Note: the PDK is modified. The flow below ran on IHP SG13G2 with a modified .lib file, in which the cells' delays, pin capacitances and power were randomly rescaled. The results are therefore not those of the original IHP SG13G2. The other PDK files (.lef, .gds, wire RC) are unchanged.

`src/rtl/seq_divider.sv`:
```
// rtl/seq_divider.sv - sequential restoring divider (DIV/DIVU), one quotient bit per clock
module seq_divider #(
    parameter int WIDTH = 32,
    parameter int CNT_W = 5
) (
    input  logic             Clk,
    input  logic             Reset,
    input  logic             Start,
    input  logic             Signed,
    input  logic [WIDTH-1:0] Dividend,
    input  logic [WIDTH-1:0] Divisor,
    output logic             Busy,
    output logic             Done,
    output logic [WIDTH-1:0] Quotient,
    output logic [WIDTH-1:0] Remainder,
    output logic             DivZero
);

    typedef enum logic [1:0] {
        S_IDLE = 2'd0,
        S_RUN  = 2'd1,
        S_FIX  = 2'd2
    } state_t;

    state_t             r_state;
    state_t             w_next_state;
    logic               w_load;
    logic               w_iter;
    logic               w_finish;

    logic               r_busy;
    logic               r_done;
    logic [WIDTH-1:0]   r_quot;
    logic [WIDTH-1:0]   r_rem;
    logic               r_divzero;

    // Working registers. The partial remainder is conceptually WIDTH+1 bits,
    // but after every iteration it is strictly below the divisor magnitude,
    // so its top bit is always zero and only WIDTH bits are stored.
    logic [WIDTH-1:0]   r_q;
    logic [WIDTH-1:0]   r_d;
    logic [WIDTH-1:0]   r_p;
    logic [CNT_W-1:0]   r_cnt;
    logic               r_negq;
    logic               r_negr;
    logic               r_dz;
    logic [WIDTH-1:0]   r_dividend_raw;

    logic               w_dvd_neg;
    logic               w_dvs_neg;
    logic [WIDTH-1:0]   w_dividend_abs;
    logic [WIDTH-1:0]   w_divisor_abs;
    logic [WIDTH:0]     w_shift;
    logic [WIDTH:0]     w_trial;
    logic               w_take;
    logic [WIDTH-1:0]   w_quot_fix;
    logic [WIDTH-1:0]   w_rem_fix;

    // Operand magnitudes; unsigned requests pass the raw values through.
    always_comb begin
        w_dvd_neg      = Signed & Dividend[WIDTH-1];
        w_dvs_neg      = Signed & Divisor[WIDTH-1];
        w_dividend_abs = w_dvd_neg ? (-Dividend) : Dividend;
        w_divisor_abs  = w_dvs_neg ? (-Divisor) : Divisor;
    end

    // One restoring step: shift {P,Q} left, trial-subtract D, keep if non-negative.
    always_comb begin
        w_shift = {r_p, r_q[WIDTH-1]};
        w_trial = w_shift - {1'b0, r_d};
        w_take  = ~w_trial[WIDTH];
    end

    // Sign correction applied when the result is published.
    always_comb begin
        w_quot_fix = r_negq ? (-r_q) : r_q;
        w_rem_fix  = r_negr ? (-r_p) : r_p;
    end

    // State register plus a registered Busy that tracks the upcoming state.
    always_ff @(posedge Clk) begin
        if (Reset) begin
            r_state <= S_IDLE;
            r_busy  <= 1'b0;
        end else begin
            r_state <= w_next_state;
            r_busy  <= (w_next_state != S_IDLE);
        end
    end

    // Next-state logic and per-state datapath strobes.
    always_comb begin
        w_next_state = r_state;
        w_load       = 1'b0;
        w_iter       = 1'b0;
        w_finish     = 1'b0;
        case (r_state)
            S_IDLE: begin
                if (Start) begin
                    w_next_state = S_RUN;
                    w_load       = 1'b1;
                end
            end
            S_RUN: begin
                w_iter = 1'b1;
                if (r_cnt == '0) begin
                    w_next_state = S_FIX;
                end
            end
            S_FIX: begin
                w_finish     = 1'b1;
                w_next_state = S_IDLE;
            end
            default: begin
                w_next_state = S_IDLE;
            end
        endcase
    end

    // Datapath: operand capture, iteration, and result publication.
    always_ff @(posedge Clk) begin
        if (Reset) begin
            r_q            <= '0;
            r_d            <= '0;
            r_p            <= '0;
            r_cnt          <= '0;
            r_negq         <= 1'b0;
            r_negr         <= 1'b0;
            r_dz           <= 1'b0;
            r_dividend_raw <= '0;
            r_quot         <= '0;
            r_rem          <= '0;
            r_divzero      <= 1'b0;
            r_done         <= 1'b0;
        end else begin
            r_done <= 1'b0;
            if (w_load) begin
                r_q            <= w_dividend_abs;
                r_d            <= w_divisor_abs;
                r_p            <= '0;
                r_cnt          <= CNT_W'(WIDTH - 1);
                r_negq         <= w_dvd_neg ^ w_dvs_neg;
                r_negr         <= w_dvd_neg;
                r_dz           <= (Divisor == '0);
                r_dividend_raw <= Dividend;
            end
            if (w_iter) begin
                if (w_take) begin
                    r_p <= w_trial[WIDTH-1:0];
                    r_q <= {r_q[WIDTH-2:0], 1'b1};
                end else begin
                    r_p <= w_shift[WIDTH-1:0];
                    r_q <= {r_q[WIDTH-2:0], 1'b0};
                end
                r_cnt <= r_cnt - 1'b1;
            end
            if (w_finish) begin
                r_done <= 1'b1;
                if (r_dz) begin
                    // Divide by zero: all-ones quotient, untouched dividend as remainder.
                    r_quot    <= '1;
                    r_rem     <= r_dividend_raw;
                    r_divzero <= 1'b1;
                end else begin
                    r_quot    <= w_quot_fix;
                    r_rem     <= w_rem_fix;
                    r_divzero <= 1'b0;
                end
            end
        end
    end

    assign Busy      = r_busy;
    assign Done      = r_done;
    assign Quotient  = r_quot;
    assign Remainder = r_rem;
    assign DivZero   = r_divzero;

endmodule

```
`config.mk`:
```
export PLATFORM = ihp-sg13g2
export DESIGN_NAME = seq_divider
export DESIGN_NICKNAME = d
export VERILOG_FILES = /design/src/rtl/seq_divider.sv
export SDC_FILE = /design/constraint.sdc
export NUM_CORES = 1
export LEC_CHECK = 0
export BUFFER_PORTS_ARGS = -buffer_cell sg13g2_buf_1
export CAP_MARGIN = 20
export CORE_ASPECT_RATIO = 0.9
export CORE_MARGIN = 25
export CORE_UTILIZATION = 50
export CTS_BUF_LIST = sg13g2_buf_16
export CTS_CLUSTER_SIZE = 4
export DETAILED_ROUTE_END_ITERATION = 8
export GPL_ROUTABILITY_DRIVEN = 0
export HOLD_SLACK_MARGIN = 0.06
export LIB_FILES = /design/modified/sg13g2_stdcell_typ_1p20V_25C.lib
export PLACE_DENSITY = 0.7
export SYNTH_ARGS = -nofsm -noshare
export SYNTH_HDL_FRONTEND = slang
export SYNTH_SLANG_ARGS = --single-unit
export TNS_END_PERCENT = 10
```
`constraint.sdc`:
```
create_clock -name Clk -period 2.5 [get_ports Clk]
set_input_delay 0 -clock Clk [delete_from_list [all_inputs] [get_ports Clk]]
set_output_delay 0 -clock Clk [all_outputs]
set_load 0.02 [all_outputs]
```
`ihp-sg13g2_excerpts/config.mk`:
```
# Excerpt of ihp-sg13g2/config.mk
# A value set with ?= is a default, which the design's own settings replace.
export DONT_USE_CELLS += \
sg13g2_lgcp_1 \
sg13g2_sighold \
sg13g2_slgcp_1 \
sg13g2_dfrbp_2
export MIN_ROUTING_LAYER    ?= Metal2
export MAX_ROUTING_LAYER    ?= Metal5
```
`ihp-sg13g2_excerpts/tech.lef`:
```
# Excerpt of ihp-sg13g2/lef/sg13g2_tech.lef
LAYER Metal2
  TYPE ROUTING ;
  DIRECTION VERTICAL ;
  PITCH 0.48 ;
  WIDTH 0.20 ;
END Metal2
LAYER Metal3
  TYPE ROUTING ;
  DIRECTION HORIZONTAL ;
  PITCH 0.42 ;
  WIDTH 0.20 ;
END Metal3
LAYER Metal4
  TYPE ROUTING ;
  DIRECTION VERTICAL ;
  PITCH 0.48 ;
  WIDTH 0.20 ;
END Metal4
LAYER Metal5
  TYPE ROUTING ;
  DIRECTION HORIZONTAL ;
  PITCH 0.42 ;
  WIDTH 0.20 ;
END Metal5
# Excerpt of ihp-sg13g2/lef/sg13g2_stdcell.lef
SITE CoreSite
  CLASS CORE ;
  SIZE 0.48 BY 3.78 ;
END CoreSite
```
`ihp-sg13g2_excerpts/setRC.tcl`:
```
# Excerpt of ihp-sg13g2/setRC.tcl
# kohm/um and pF/um, for estimates until the routed wires are extracted.
set_layer_rc -layer Metal2 -resistance 2.53519E-03 -capacitance 1.69121E-04
set_layer_rc -layer Metal3 -resistance 1.54329E-03 -capacitance 1.82832E-04
set_layer_rc -layer Metal4 -resistance 6.31424E-04 -capacitance 1.66454E-04
set_layer_rc -layer Metal5 -resistance 6.84051E-04 -capacitance 8.57431E-05
set_wire_rc -signal -resistance 2.07259E-03 -capacitance 1.73072E-04
set_wire_rc -clock -resistance 2.48603E-03 -capacitance 1.44812E-04
```
`ihp-sg13g2_excerpts/modified/cells.lib`:
```
/* Modified .lib (not the original IHP SG13G2 values) */
/* An excerpt, not the whole library; the values are the modified ones that the flow read. Cells:
   for some kinds of gate, the type with the most instances after synthesis of run 1. Some cells of
   the worst setup path after synthesis of run 1 are included. Some of that path's arcs have their
   delay table, with only the index points near the path's slews and loads. Where several tables fit
   an arc's edges, the slowest sets its delay; tables that set no delay on this path are left out.
   The other tables are samples, cut to their first index points. Other cells, attributes and tables
   are omitted. */
/* /design/modified/sg13g2_stdcell_typ_1p20V_25C.lib (modified) */
library (sg13g2_stdcell_typ_1p20V_25C) {
  delay_model : table_lookup;
  capacitive_load_unit (1,pf);
  leakage_power_unit : "1pW";
  time_unit : "1ns";
  voltage_unit : "1V";
  nom_voltage : 1.2;
  power_lut_template (POWER_7x7ds1) {
    variable_1 : input_transition_time;
    variable_2 : total_output_net_capacitance;
  }
  lu_table_template (TIMING_DELAY_7x7ds1) {
    variable_1 : input_net_transition;
    variable_2 : total_output_net_capacitance;
  }
  power_lut_template (passive_POWER_7x1ds1) {
    variable_1 : input_transition_time;
  }
  cell (sg13g2_a21oi_1) {
    area : 9.072;
    cell_leakage_power : 70.9757;
    pin (Y) {
      direction : "output";
      function : "!((A1*A2)+B1)";
    }
    pin (A1) {
      direction : "input";
      capacitance : 0.00434004;
      rise_capacitance : 0.00429972;
      fall_capacitance : 0.00438036;
    }
    pin (A2) {
      direction : "input";
      capacitance : 0.00439127;
      rise_capacitance : 0.00445798;
      fall_capacitance : 0.00432455;
    }
    pin (B1) {
      direction : "input";
      capacitance : 0.00414474;
      rise_capacitance : 0.00424627;
      fall_capacitance : 0.00404322;
    }
  }
  cell (sg13g2_a22oi_1) {
    area : 10.8486;
    pin (Y) {
      direction : "output";
      function : "!((A1*A2)+(B1*B2))";
      timing () {
        related_pin : "A1";
        timing_sense : negative_unate;
        timing_type : combinational;
        when : "(A2 * B1)";
        cell_fall (TIMING_DELAY_7x7ds1) {
          index_1 ("0.0186, 0.0966, 0.174");
          index_2 ("0.001, 0.0234, 0.039");
          values ( \
            "0.0413746, 0.129893, 0.189581", \
            "0.0707602, 0.168989, 0.229065", \
            "0.089714, 0.203781, 0.26688" \
          );
        }
      }
    }
    pin (A1) {
      direction : "input";
      capacitance : 0.0044692;
      rise_capacitance : 0.00443602;
      fall_capacitance : 0.00450238;
    }
    pin (A2) {
      direction : "input";
      capacitance : 0.00445779;
      rise_capacitance : 0.00453177;
      fall_capacitance : 0.00438384;
    }
    pin (B1) {
      direction : "input";
      capacitance : 0.00437453;
      rise_capacitance : 0.00457207;
      fall_capacitance : 0.00417701;
    }
    pin (B2) {
      direction : "input";
      capacitance : 0.00434216;
      rise_capacitance : 0.00443346;
      fall_capacitance : 0.00425088;
    }
  }
  cell (sg13g2_and2_1) {
    area : 9.072;
    cell_leakage_power : 81.1899;
    pin (X) {
      direction : "output";
      function : "(A*B)";
      timing () {
        related_pin : "B";
        timing_sense : positive_unate;
        timing_type : combinational;
        cell_fall (TIMING_DELAY_7x7ds1) {
          index_1 ("0.0186, 0.0966, 0.174");
          index_2 ("0.001, 0.0234");
          values ( \
            "0.0602159, 0.115606", \
            "0.0954186, 0.151917", \
            "0.118445, 0.176264" \
          );
        }
      }
    }
    pin (A) {
      direction : "input";
      capacitance : 0.00246628;
      rise_capacitance : 0.00246804;
      fall_capacitance : 0.00246452;
    }
    pin (B) {
      direction : "input";
      capacitance : 0.00246004;
      rise_capacitance : 0.00251181;
      fall_capacitance : 0.00240826;
    }
  }
  cell (sg13g2_buf_1) {
    area : 7.2576;
    cell_leakage_power : 102.595;
    pin (X) {
      direction : "output";
      function : "A";
    }
    pin (A) {
      direction : "input";
      capacitance : 0.00307821;
      rise_capacitance : 0.00311811;
      fall_capacitance : 0.00303831;
    }
  }
  cell (sg13g2_buf_8) {
    area : 23.5872;
    pin (X) {
      direction : "output";
      function : "A";
      timing () {
        related_pin : "A";
        timing_sense : positive_unate;
        timing_type : combinational;
        cell_fall (TIMING_DELAY_7x7ds1) {
          index_1 ("0.0186, 0.0966");
          index_2 ("0.001, 0.1872");
          values ( \
            "0.064932, 0.132442", \
            "0.103204, 0.17196" \
          );
        }
      }
    }
    pin (A) {
      direction : "input";
      capacitance : 0.0116495;
      rise_capacitance : 0.011844;
      fall_capacitance : 0.0114549;
    }
  }
  cell (sg13g2_dfrbpq_1) {
    area : 48.9888;
    cell_leakage_power : 393.097;
    pin (Q) {
      direction : "output";
      function : "IQ";
      timing () {
        related_pin : "CLK";
        timing_sense : non_unate;
        timing_type : rising_edge;
        cell_rise (TIMING_DELAY_7x7ds1) {
          index_1 ("0.0186, 0.0966, 0.174");
          index_2 ("0.001, 0.0234");
          values ( \
            "0.12036, 0.170598", \
            "0.14929, 0.199971", \
            "0.169055, 0.219643" \
          );
        }
      }
    }
    pin (CLK) {
      direction : "input";
      capacitance : 0.00401604;
      rise_capacitance : 0.00430556;
      fall_capacitance : 0.00367826;
      internal_power () {
        rise_power (passive_POWER_7x1ds1) {
          index_1 ("0.0186, 0.0966");
          values ( \
            "0.0182272, 0.0175898" \
          );
        }
      }
    }
    pin (D) {
      direction : "input";
      capacitance : 0.00205845;
      rise_capacitance : 0.00204382;
      fall_capacitance : 0.00207309;
    }
    pin (RESET_B) {
      direction : "input";
      capacitance : 0.00737566;
      rise_capacitance : 0.00739006;
      fall_capacitance : 0.00736365;
    }
    ff (IQ,IQN) {
      clear : "RESET_B'";
      clocked_on : "CLK";
      next_state : "D";
    }
  }
  cell (sg13g2_inv_1) {
    area : 5.4432;
    cell_leakage_power : 47.2524;
    pin (Y) {
      direction : "output";
      function : "!(A)";
      timing () {
        related_pin : "A";
        timing_sense : negative_unate;
        timing_type : combinational;
        cell_rise (TIMING_DELAY_7x7ds1) {
          index_1 ("0.0186, 0.0966");
          index_2 ("0.001, 0.0234");
          values ( \
            "0.01748, 0.0721624", \
            "0.0338584, 0.108272" \
          );
        }
      }
    }
    pin (A) {
      direction : "input";
      capacitance : 0.00295347;
      rise_capacitance : 0.00300678;
      fall_capacitance : 0.00290018;
    }
  }
  cell (sg13g2_mux2_1) {
    area : 18.144;
    cell_leakage_power : 187.218;
    pin (X) {
      direction : "output";
      function : "(!S*A0)+(S*A1)";
      timing () {
        related_pin : "A0";
        timing_sense : positive_unate;
        timing_type : combinational;
        cell_rise (TIMING_DELAY_7x7ds1) {
          index_1 ("0.0186, 0.0966, 0.174");
          index_2 ("0.001, 0.0234");
          values ( \
            "0.0956479, 0.181146", \
            "0.138643, 0.224544", \
            "0.167901, 0.254883" \
          );
        }
      }
    }
    pin (A0) {
      direction : "input";
      capacitance : 0.00350349;
      rise_capacitance : 0.00355699;
      fall_capacitance : 0.00344998;
    }
    pin (A1) {
      direction : "input";
      capacitance : 0.00363461;
      rise_capacitance : 0.00368789;
      fall_capacitance : 0.00358132;
    }
    pin (S) {
      direction : "input";
      capacitance : 0.00636339;
      rise_capacitance : 0.0064217;
      fall_capacitance : 0.00630508;
    }
  }
  cell (sg13g2_nand2_1) {
    area : 7.2576;
    cell_leakage_power : 80.4331;
    pin (Y) {
      direction : "output";
      function : "!(A*B)";
      internal_power () {
        related_pin : "B";
        rise_power (POWER_7x7ds1) {
          index_1 ("0.0186, 0.0966, 0.174");
          index_2 ("0.001, 0.0234");
          values ( \
            "0.00291559, 0.00313611", \
            "0.00268757, 0.00293264", \
            "0.00286146, 0.00284047" \
          );
        }
      }
    }
    pin (A) {
      direction : "input";
      capacitance : 0.00386715;
      rise_capacitance : 0.00392304;
      fall_capacitance : 0.00381125;
    }
    pin (B) {
      direction : "input";
      capacitance : 0.00399068;
      rise_capacitance : 0.00414868;
      fall_capacitance : 0.00383267;
    }
  }
  cell (sg13g2_nand2b_2) {
    area : 14.5152;
    pin (Y) {
      direction : "output";
      function : "!(!A_N*B)";
      timing () {
        related_pin : "B";
        timing_sense : negative_unate;
        timing_type : combinational;
        cell_fall (TIMING_DELAY_7x7ds1) {
          index_1 ("0.0186, 0.0966");
          index_2 ("0.001, 0.0468");
          values ( \
            "0.0200724, 0.0942401", \
            "0.0354403, 0.124374" \
          );
        }
      }
    }
    pin (A_N) {
      direction : "input";
      capacitance : 0.00294757;
      rise_capacitance : 0.002991;
      fall_capacitance : 0.00290416;
    }
    pin (B) {
      direction : "input";
      capacitance : 0.00752498;
      rise_capacitance : 0.00764923;
      fall_capacitance : 0.00740074;
    }
  }
  cell (sg13g2_nor2_1) {
    area : 7.2576;
    cell_leakage_power : 75.4604;
    pin (Y) {
      direction : "output";
      function : "!(A+B)";
      timing () {
        related_pin : "A";
        timing_sense : negative_unate;
        timing_type : combinational;
        cell_rise (TIMING_DELAY_7x7ds1) {
          index_1 ("0.0186, 0.0966, 0.174");
          index_2 ("0.001, 0.0234, 0.039");
          values ( \
            "0.0335583, 0.138334, 0.210157", \
            "0.0524885, 0.163232, 0.235297", \
            "0.0627744, 0.184957, 0.257941" \
          );
        }
      }
    }
    pin (A) {
      direction : "input";
      capacitance : 0.00380085;
      rise_capacitance : 0.00376523;
      fall_capacitance : 0.00383647;
    }
    pin (B) {
      direction : "input";
      capacitance : 0.00364882;
      rise_capacitance : 0.00374096;
      fall_capacitance : 0.00355668;
    }
  }
  cell (sg13g2_o21ai_1) {
    area : 9.072;
    cell_leakage_power : 75.984;
    pin (Y) {
      direction : "output";
      function : "!((A1+A2)*B1)";
      timing () {
        related_pin : "A1";
        timing_sense : negative_unate;
        timing_type : combinational;
        cell_fall (TIMING_DELAY_7x7ds1) {
          index_1 ("0.0966, 0.174, 0.3294");
          index_2 ("0.001, 0.0234");
          values ( \
            "0.0878546, 0.211866", \
            "0.107863, 0.247558", \
            "0.133764, 0.305459" \
          );
        }
      }
      internal_power () {
        related_pin : "B1";
        rise_power (POWER_7x7ds1) {
          index_1 ("0.0186, 0.0966");
          index_2 ("0.001, 0.0234");
          values ( \
            "0.00260647, 0.00339688", \
            "0.00237043, 0.00303362" \
          );
        }
      }
    }
    pin (A1) {
      direction : "input";
      capacitance : 0.00330412;
      rise_capacitance : 0.0033949;
      fall_capacitance : 0.00321334;
    }
    pin (A2) {
      direction : "input";
      capacitance : 0.00327379;
      rise_capacitance : 0.00345699;
      fall_capacitance : 0.00309059;
    }
    pin (B1) {
      direction : "input";
      capacitance : 0.00314544;
      rise_capacitance : 0.00323363;
      fall_capacitance : 0.00305725;
    }
  }
  cell (sg13g2_or2_1) {
    area : 9.072;
    cell_leakage_power : 75.8307;
    pin (X) {
      direction : "output";
      function : "(A+B)";
      timing () {
        related_pin : "A";
        timing_sense : positive_unate;
        timing_type : combinational;
        cell_rise (TIMING_DELAY_7x7ds1) {
          index_1 ("0.0186, 0.0966");
          index_2 ("0.001, 0.0234");
          values ( \
            "0.040584, 0.0880855", \
            "0.0673419, 0.11522" \
          );
        }
      }
    }
    pin (A) {
      direction : "input";
      capacitance : 0.00271563;
      rise_capacitance : 0.00270523;
      fall_capacitance : 0.00272601;
    }
    pin (B) {
      direction : "input";
      capacitance : 0.00252683;
      rise_capacitance : 0.00258386;
      fall_capacitance : 0.0024698;
    }
  }
  cell (sg13g2_tiehi) {
    area : 7.2576;
    cell_leakage_power : 56.9048;
    pin (L_HI) {
      direction : "output";
      function : "1";
    }
  }
  cell (sg13g2_xnor2_1) {
    area : 14.5152;
    cell_leakage_power : 118.808;
    pin (Y) {
      direction : "output";
      function : "!(A^B)";
      timing () {
        related_pin : "B";
        timing_sense : positive_unate;
        timing_type : combinational;
        when : "A";
        cell_fall (TIMING_DELAY_7x7ds1) {
          index_1 ("0.0186, 0.0966");
          index_2 ("0.001, 0.0234");
          values ( \
            "0.0460415, 0.104442", \
            "0.0665331, 0.126477" \
          );
        }
      }
    }
    pin (A) {
      direction : "input";
      capacitance : 0.00770185;
      rise_capacitance : 0.00774732;
      fall_capacitance : 0.00765638;
    }
    pin (B) {
      direction : "input";
      capacitance : 0.00697098;
      rise_capacitance : 0.00700017;
      fall_capacitance : 0.0069418;
    }
  }
}
```
# results with the modified .lib
### Word-level counts from Yosys, hierarchy flattened

Index checks and enable logic that the tools add are counted.

| cells by class | value |
|---|---|
| $add $sub $neg | 6 |
| eq/ne operators | 2 |
| muxes and demuxes | 23 |
| bitwise operators | 3 |
| reductions and logical operators | 5 |

Operators by type and width:

| operator | count |
|---|---|
| two-way mux 32 bit | 11 |
| negation 32 bit | 4 |
| subtractor 33 x 32 -> 33 bit | 1 |
| logical NOT 32 bit | 1 |
| two-way mux 5 bit | 2 |
| two-way mux 1 bit | 7 |
| logical NOT 5 bit | 1 |
| subtractor 5 x 1 -> 5 bit (second input constant) | 1 |
| two-way mux 2 bit | 2 |
| case mux 2 bit (2 select lines) | 1 |
| nonzero test 2 bit | 2 |
| AND 1 bit | 2 |
| == test 2 x 1 -> 1 bit (second input constant) | 1 |
| == test 2 bit (second input constant) | 1 |
| logical NOT 2 bit | 1 |
| XOR 1 bit | 1 |

| storage, ports and cells | value |
|---|---|
| bits in registers | 205 |
| input port bits | 68 |
| output and inout bits | 67 |
| word-level logic and storage cells | 53 |

### Logic depth before layout (Yosys ltp)

Gate-level depths: netlist of run 1.

| logic depth | value |
|---|---|
| word-level depth | 4 |
| depth in mapped cells | 19 |
| mapped depth without buffers | 12 |

### Worst setup path before layout of run 1

No wires, ideal clock.

| path | value |
|---|---|
| kind | register to register |
| start | register r_p[0] |
| end | register r_p[19] |
| library setup time | 104 ps |
| data arrival time | 2089 ps |
| required time | 2396 ps |
| slack | 308 ps |
| stages on the path, launching flop included | 20 |
| buffers on the path | 7 |
| period minus slack after synthesis | 2192 ps |
| cells stage by stage | dfrbpq_1 buf_8 nand2b_2 a221oi_1 o21ai_1 buf_1 a21o_1 buf_8 a21o_1 buf_4 and2_1 buf_4 a22oi_1 a221oi_1 o21ai_1 buf_8 buf_16 a22oi_1 xnor2_1 o21ai_1 |

| on the way | value |
|---|---|
| cells in the longest elaborated chain, start to end | 3 |

RTL lines:

| item | line | RTL |
|---|---|---|
| from (decl) | 42 | `logic [WIDTH-1:0] r_p;` |
| from (signal assigned) | 149 | `r_p <= w_trial[WIDTH-1:0];` |
| from (signal assigned) | 152 | `r_p <= w_shift[WIDTH-1:0];` |
| subtractor 33 x 32 -> 33 bit | 70 | `w_trial = w_shift - {1'b0, r_d};` |
| two-way mux 32 bit | 148 | `if (w_take) begin` |
| two-way mux 32 bit | 147 | `if (w_iter) begin` |

Every way passes these cells.
A chain may end at the register's enable or synchronous reset.

### Worst setup path after layout of run 1

| path | value |
|---|---|
| start | register r_p[1] |
| end | register r_p[27] |

Same word-level chain as after synthesis.

### Use of the excerpt's cells after synthesis of run 1

Cells by type:

| library cell | count | area of all instances (um2) |
|---|---|---|
| nand2_1 | 302 | 2191.8 |
| dfrbpq_1 | 205 | 10042.7 |
| o21ai_1 | 190 | 1723.7 |
| a21oi_1 | 176 | 1596.7 |
| buf_1 | 153 | 1110.4 |
| nor2_1 | 150 | 1088.6 |
| xnor2_1 | 108 | 1567.6 |
| inv_1 | 54 | 293.9 |
| or2_1 | 22 | 199.6 |
| a22oi_1 | 18 | 195.3 |
| and2_1 | 16 | 145.2 |
| buf_8 | 5 | 117.9 |
| mux2_1 | 1 | 18.1 |
| nand2b_2 | 1 | 14.5 |
| tiehi | 1 | 7.3 |
| types not in the excerpt (21) | 392 | 4604.9 |
| all cells | 1794 | 24918.3 |

### Slew, load and delay along the worst setup path after synthesis of run 1

No wires, ideal clock.

| start of the path | value |
|---|---|
| kind | register to register |
| launch clock arrival | 0.0000 ns |

Arc by arc:

| library cell | timing arc | edges | input slew (ns) | fanout | load capacitance (pF) | cell delay (ns) | output arrival (ns) |
|---|---|---|---|---|---|---|---|
| dfrbpq_1 | CLK -> Q | rise -> rise | 0.0000 | 1 | 0.0118 | 0.1377 | 0.1377 |
| buf_8 | A -> X | rise -> rise | 0.0453 | 8 | 0.0363 | 0.0852 | 0.2229 |
| nand2b_2 | B -> Y | rise -> fall | 0.0335 | 2 | 0.0073 | 0.0336 | 0.2565 |
| a221oi_1 | B1 -> Y | fall -> rise | 0.0279 | 3 | 0.0102 | 0.1684 | 0.4249 |
| o21ai_1 | A1 -> Y | rise -> fall | 0.1816 | 1 | 0.0030 | 0.1220 | 0.5469 |
| buf_1 | A -> X | fall -> fall | 0.0682 | 4 | 0.0134 | 0.1077 | 0.6545 |
| a21o_1 | A1 -> X | fall -> fall | 0.0530 | 1 | 0.0114 | 0.1256 | 0.7801 |
| buf_8 | A -> X | fall -> fall | 0.0490 | 7 | 0.0283 | 0.0898 | 0.8700 |
| a21o_1 | A1 -> X | fall -> fall | 0.0279 | 1 | 0.0048 | 0.0990 | 0.9690 |
| buf_4 | A -> X | fall -> fall | 0.0309 | 5 | 0.0171 | 0.0819 | 1.0509 |
| and2_1 | B -> X | fall -> fall | 0.0293 | 1 | 0.0048 | 0.0745 | 1.1254 |
| buf_4 | A -> X | fall -> fall | 0.0262 | 3 | 0.0156 | 0.0785 | 1.2039 |
| a22oi_1 | B2 -> Y | fall -> rise | 0.0281 | 3 | 0.0121 | 0.1102 | 1.3140 |
| a221oi_1 | B2 -> Y | rise -> fall | 0.1305 | 2 | 0.0060 | 0.1048 | 1.4188 |
| o21ai_1 | A1 -> Y | fall -> rise | 0.0808 | 1 | 0.0118 | 0.2004 | 1.6192 |
| buf_8 | A -> X | rise -> rise | 0.1848 | 5 | 0.0789 | 0.1572 | 1.7765 |
| buf_16 | A -> X | rise -> rise | 0.0595 | 10 | 0.0714 | 0.0925 | 1.8689 |
| a22oi_1 | A1 -> Y | rise -> fall | 0.0342 | 1 | 0.0069 | 0.0713 | 1.9402 |
| xnor2_1 | B -> Y | fall -> fall | 0.0678 | 1 | 0.0031 | 0.0645 | 2.0047 |
| o21ai_1 | A2 -> Y | fall -> rise | 0.0292 | 1 | 0.0020 | 0.0839 | 2.0886 |

| at the end point | value |
|---|---|
| data arrival time | 2.0886 ns |
| required time | 2.3964 ns |
| slack | 0.3078 ns |

# results with the modified .lib
==> flow_metrics.py, run 1 <==
metrics = {
    "floorplanning": {
        "initial_core_util_pct": 51.1,
        "core_um2": 48800,
        "pin_count": 135,
        "std_cell_rows": 55,
        "design.die.area_um2": 74700,
        "die_h_um": 262,
        "fp.dieW_um": 285,
        "well_tap_count": 0,
    },
    "clock_network": {
        "clock-sinks": 205,
        "clockBufferDepth": 3,
        "tritoncts": "built",
        "cts_made_buffers": 61,
        "root_buffer": "buf_16",
        "worstSkewPairLatency_ns": 0.32,
        "htreeDepth": 3,
        "path_clk_slew_ns": 0.02,
    },
    "sta": {
        "fmax_mhz": 428,
        "period_needed_ns": 2.34,
        "drv_fanout": 0,
        "rsz0062_at_grt": "false",
        "whs_ns": 0.0848,
        "worst_slew_pin_slew_ns": 0.365,
        "finalCritPeriodShare_pct": 93.5,
        "hold_viol": 0,
        "setup_viol": 0,
        "setup_tns_ns": 0,
        "slew_headroom_pct": 85.4,
        "fin_skew_ns": 0.00913,
        "maxSlewViolCount": 0,
    },
    "drt": {
        "drtPass1Iterations": 4,
        "wl_um": 56400,
        "wl_per_cell_um": 24.9,
        "ant_nets": 0,
        "wl_metal2_um": 30100,
        "routed-wl-metal3_um": 24000,
        "drt_drc_violations_left": 0,
        "drtIter0Drc": 683,
        "vias_per_cell": 5.81,
        "vias": 13200,
        "top_layer": "Metal4",
        "wl_metal4_um": 2270,
    },
    "worst_setup_path": {
        "cp-start-kind": "flop",
        "critPathKind": "flop to flop",
        "crit_path_end_kind": "flop",
        "arrival_ns": 2.55,
        "crit_required_ns": 2.71,
        "worst-path-max-fanout": 8,
    },
    "power_and_ir_drop": {
        "finalPower_mw": 16.0,
        "power_density_nw_per_um2": 510,
        "p_leak_nw": 1200,
        "max-vdd-ir-drop_uv": 22200,
    },
    "flow_run": {
        "drv_cap": 0,
    },
    "yosys": {
        "syn_avg_cell_area_um2": 13.9,
        "yosys.cell_types.count": 36,
        "yosysSeqAreaShare_pct": 40.3,
        "synthXorXnorAreaFrac_pct": 10.2,
        "ys_ff_latch": 205,
        "synth_comb_area_leader": "simple AND/OR/NAND/NOR gates",
        "synth-compound-area-share_pct": 17.1,
        "muxShareOfSynthArea_pct": 0.0728,
        "ys_warn_count": 1,
        "netlist_area_um2": 24900,
        "synthCells": 1794,
        "yosys.area_share.simple_pct": 24.1,
    },
    "final_layout": {
        "drive_gt1_share_pct": 5.44,
        "area_growth_pct": 26.1,
        "diodes": 0,
        "final_cells": 2263,
        "layout.nets": 2327,
    },
    "global_route": {
        "overflow": 0,
        "grtUsageTotal_pct": 9.76,
        "grt_max_degree": 9,
        "grt_pass1_vias": 13200,
        "grt_pass1_wl_um": 88100,
        "antenna_found_initial": 0,
    },
    "place": {
        "dpl.cell_count": 2092,
        "numPortBuffers": 134,
        "dp_hpwl_um": 43500,
    },
    "worst_hold_path": {
        "hold_class": "input pin to flop",
    },
    "run_status": {
        "status": "finished, final reports clean",
    },
}
[cell type report]
class / count / area, um2
Inverter: 55 / 301
Clock inverter: 2 / 12.7
Sequential cell: 205 / 10000
Fill cell: 2480 / 17400
Timing Repair Buffer: 395 / 3780
Tie cell: 205 / 1490
Multi-Input combinational cell: 1336 / 12800
Clock buffer: 65 / 2950
[per-layer routing]
layer | GRT usage (%) | vias up
Metal5 | 0 | -
Metal4 | 0.462 | 0
Metal3 | 15.0 | 366
Metal2 | 24.6 | 5967
Metal1 | - | 6817
[kinds of logic after synthesis]
logic type	after synthesis
other	1
buffers and inverters	252
multiplexers	1
AND/OR/NAND/NOR	723
XOR/XNOR	175
flip-flops	205
AO/OA/AOI/OAI	437
[power breakdown]
group	total (mW)	internal, mW	switching [mW]
combinational	1.73	0.760	0.974
sequential	8.09	7.88	0.211
clock	6.18	4.40	1.78
total	16.0	13.0	2.96
[through the flow]
step / setup WS [ns] / util (%) / cell area, um2
detailed placement: 0.0873 / 55.1 / 26900
floorplan: 0.308 / - / 26400
finish: 0.162 / 64.4 / 31400
CTS: 0.0703 / 64.0 / 31200
global route: 0.00218 / 64.4 / 31400
global placement: 0.139 / 55.1 / 26900
[cell usage in the layout, fill, tap and decap left out, drive strengths merged, types with 35 or more instances in the layout]
| cell | netlist | routed |
|---|---|---|
| o21ai | 190 | 190 |
| tiehi | 1 | 205 |
| dfrbpq | 205 | 205 |
| a21oi | 203 | 203 |
| nor3 | 61 | 61 |
| xnor2 | 108 | 108 |
| xor2 | 67 | 67 |
| nand2b | 42 | 42 |
| buf | 197 | 373 |
| dlygate4sd3 | 0 | 87 |
| inv | 55 | 57 |
| nor2 | 150 | 150 |
| nand2 | 302 | 302 |
| nor2b | 35 | 35 |
[registers in the layout, summed over array words and instances (netlist names)]
register and count:
r_d 32, DivZero 1, r_p 32, r_dz 1, Remainder 32, r_dividend_raw 32
Busy 1, r_q 32, r_negq 1, Quotient 32, r_cnt 5, Done 1
r_negr 1, r_state 2
[synthesized netlist by cell type (all sizes together)]
cell type  number  area (um2)
a21o           12         152
a21oi         203        1990
a221oi         14         203
a22oi          18         195
and2           16         145
and3            5        63.5
and4            5        72.6
buf           197        1740
dfrbpq        205       10000
inv            55         301
mux2            1        18.1
nand2         302        2190
nand2b         42         386
nand3          24         218
nand3b          7        88.9
nand4          14         152
nor2          150        1090
nor2b          35         321
nor3           61         553
nor4           27         348
o21ai         190        1720
or2            22         200
or3             7        88.9
or4             6        87.1
tiehi           1        7.26
xnor2         108        1570
xor2           67         973
[critical path: stages, from the launching register on]
cell	delay, ns
dfrbpq_1	0.20
inv_2	0.06
a221oi_1	0.20
o21ai_1	0.17
a21o_1	0.17
a21o_1	0.18
and2_1	0.15
a22oi_1	0.16
a221oi_1	0.13
o21ai_1	0.25
buf_2	0.16
buf_4	0.15
a22oi_1	0.10
xnor2_1	0.07
o21ai_1	0.09
[path summary, 6_finish.rpt]
check	end	slack, ns	start	cells after the start
min	r_negr$_SDFFE_PP0P_	0.08	Reset	3
max reg2reg	r_p[27]$_SDFFE_PP0P_	0.16	r_p[1]$_SDFFE_PP0P_	14
min reg2reg	r_state[1]$_SDFF_PP0_	0.23	r_cnt[4]$_SDFFE_PP0P_	1
max	r_p[27]$_SDFFE_PP0P_	0.16	r_p[1]$_SDFFE_PP0P_	14
[repair_timing]
item	CTS	global route
setup buffers	0	17
gates resized for setup	0	3
endpoints found under the hold margin	98	0
hold buffers	87	0
setup endpoints to repair	0	34
Power figures use the tool's default switching activity.
==> inputs of run 2 (changes only) <==
--- a/config.mk
+++ b/config.mk
@@ -17,6 +17,7 @@
 export HOLD_SLACK_MARGIN = 0.06
 export LIB_FILES = /design/modified/sg13g2_stdcell_typ_1p20V_25C.lib
 export PLACE_DENSITY = 0.7
+export RECOVER_POWER = 50
 export SYNTH_ARGS = -nofsm -noshare
 export SYNTH_HDL_FRONTEND = slang
 export SYNTH_SLANG_ARGS = --single-unit
# results with the modified .lib
==> flow_metrics.py, run 2 (synthesis results as in run 1) <==
metrics = {
    "run_status": {
        "status": "finished, final reports clean",
    },
    "place": {
        "numPortBuffers": 134,
        "dp_hpwl_um": 43500,
        "dpl.cell_count": 2092,
    },
    "worst_hold_path": {
        "hold_class": "input pin to flop",
        "min_to": "r_negr$_SDFFE_PP0P_",
        "hold_depth": 3,
        "hold_path.startpoint": "Reset",
    },
    "sta": {
        "period_needed_ns": 2.34,
        "worst_slew_pin_slew_ns": 0.365,
        "setup_viol": 0,
        "fmax_mhz": 427,
        "setup_tns_ns": 0,
        "maxSlewViolCount": 0,
        "drv_fanout": 0,
        "finalCritPeriodShare_pct": 93.8,
        "hold_viol": 0,
        "rsz0062_at_grt": "false",
        "slew_headroom_pct": 85.4,
        "fin_skew_ns": 0.00913,
    },
    "clock_network": {
        "cts_made_buffers": 61,
        "clock-sinks": 205,
        "worstSkewPairLatency_ns": 0.32,
        "htreeDepth": 3,
        "path_clk_slew_ns": 0.02,
        "tritoncts": "built",
        "clockBufferDepth": 3,
        "root_buffer": "buf_16",
    },
    "final_layout": {
        "drive_gt1_share_pct": 5.39,
        "layout.nets": 2327,
        "area_growth_pct": 26.1,
        "final_cells": 2263,
        "final_common_cell": "nand2_1",
        "final_cell_mix": "nand2_1, buf_1, tiehi",
        "diodes": 0,
    },
    "worst_setup_path": {
        "worst-path-max-fanout": 8,
        "reg2reg_slack_ns": 0.16,
        "worstReg2RegStart": "r_p[1]$_SDFFE_PP0P_",
        "critical_path.max_stage_delay_ns": 0.25,
        "crit_family": "compound AO/OA/AOI/OAI gates",
        "slowest_stage": "o21ai_1",
        "crit_required_ns": 2.71,
        "cp.depth": 14,
        "worstPathCellList": "inv_2, a221oi_1, o21ai_1, a21o_1, a21o_1, and2_1, a22oi_1, a221oi_1, o21ai_1, buf_2, buf_4, a22oi_1, xnor2_1, o21ai_1",
        "reg2reg_depth": 14,
        "critPathMostFrequentCell": "o21ai_1",
        "critPathLaunch": "r_p[1]$_SDFFE_PP0P_",
        "r2r-end": "r_p[27]$_SDFFE_PP0P_",
        "path_buf_inv": 3,
        "critPathKind": "flop to flop",
        "cp-start-kind": "flop",
        "arrival_ns": 2.56,
        "crit_path_end_kind": "flop",
    },
    "flow_run": {
        "drv_cap": 0,
    },
    "global_route": {
        "grtUsageTotal_pct": 9.76,
        "antenna_found_initial": 0,
        "overflow": 0,
        "grt_pass1_wl_um": 88100,
        "grt_pass1_vias": 13200,
        "grt_max_degree": 9,
    },
    "power_and_ir_drop": {
        "internal-power_mw": 13.0,
        "switching_power_mw": 2.96,
        "share_comb_of_total_power_pct": 10.8,
        "power_density_nw_per_um2": 510,
        "pwr-share-seq_pct": 50.5,
        "max-vdd-ir-drop_uv": 22200,
        "switching_share_pct": 18.5,
        "p_leak_nw": 1200,
        "clkPwrFrac_pct": 38.6,
    },
    "drt": {
        "wl_per_cell_um": 24.9,
        "wl_metal4_um": 2270,
        "drtPass1Iterations": 4,
        "vias": 13100,
        "vias_per_cell": 5.81,
        "routed-wl-metal3_um": 24000,
        "wl_um": 56400,
        "ant_nets": 0,
        "drt_drc_violations_left": 0,
        "wl_metal2_um": 30100,
        "drtIter0Drc": 683,
    },
    "floorplanning": {
        "core_um2": 48800,
        "die_h_um": 262,
        "well_tap_count": 0,
        "std_cell_rows": 55,
        "fp.dieW_um": 285,
        "design.die.area_um2": 74700,
        "pin_count": 135,
        "initial_core_util_pct": 51.1,
    },
}
-- run 2: stage by stage --
step                hold WS, ns  instance area, um2  setup slack [ns]  power, mW  util, %
floorplan                0.0920               26400             0.308       9.38        -
global placement          0.205               26900             0.139       9.67     55.1
detailed placement        0.206               26900            0.0873       9.71     55.1
CTS                      0.0627               31200            0.0703       16.0     64.0
global route             0.0936               31400           0.00218       16.4     64.4
finish                   0.0848               31400             0.155       16.0     64.4
-- run 2: worst reg2reg max path: stages, from the launching register on --
cell	delay (ns)
dfrbpq_1	0.20
inv_2	0.06
a221oi_1	0.20
o21ai_1	0.17
a21o_1	0.17
a21o_1	0.18
and2_1	0.15
a22oi_1	0.16
a221oi_1	0.13
o21ai_1	0.25
buf_2	0.16
buf_4	0.15
a22oi_1	0.10
xnor2_1	0.07
o21ai_1	0.09
-- run 2: power by group through the flow --
stage	Clock [mW]	Sequential (mW)	Combinational, mW
floorplan	0	8.03	1.35
global placement	0	8.13	1.54
global route	6.35	8.12	1.89
finish	6.18	8.09	1.73
CTS	6.20	8.09	1.70
detailed placement	0	8.14	1.57
-- run 2: worst max path at each step --
| stage | end | slack (ns) |
|---|---|---|
| after floorplan | r_p[19]$_SDFFE_PP0P_ | 0.31 |
| after global placement | Remainder[31]$_SDFFE_PP0P_ | 0.14 |
| after detailed placement | r_p[17]$_SDFFE_PP0P_ | 0.09 |
| after CTS | r_p[17]$_SDFFE_PP0P_ | 0.07 |
| after global routing | Remainder[30]$_SDFFE_PP0P_ | 0.002 |
| final | r_p[27]$_SDFFE_PP0P_ | 0.16 |
-- run 2: metal layers --
layer / global-route usage, % / part of all wire (%) / up-vias
Metal5: 0 / 0 / -
Metal1: - / - / 6817
Metal2: 24.6 / 53 / 5963
Metal3: 15.0 / 43 / 368
Metal4: 0.462 / 4.0 / 0
-- run 2: final cells by class --
cell class / instances / area (um2)
fillers: 2481 / 17400
multi-input cells: 1336 / 12800
flip-flops and latches: 205 / 10000
repair buffers: 395 / 3780
clock buffers: 65 / 2950
tie cells: 205 / 1490
inverters: 55 / 301
clock inverters: 2 / 12.7
-- run 2: timing repair --
| item | CTS | global route |
|---|---|---|
| endpoints found under the hold margin | 98 | 0 |
| endpoints found under the setup margin | 0 | 34 |
| resized for setup | 0 | 3 |
| hold buffers | 87 | 0 |
| setup buffers | 0 | 17 |
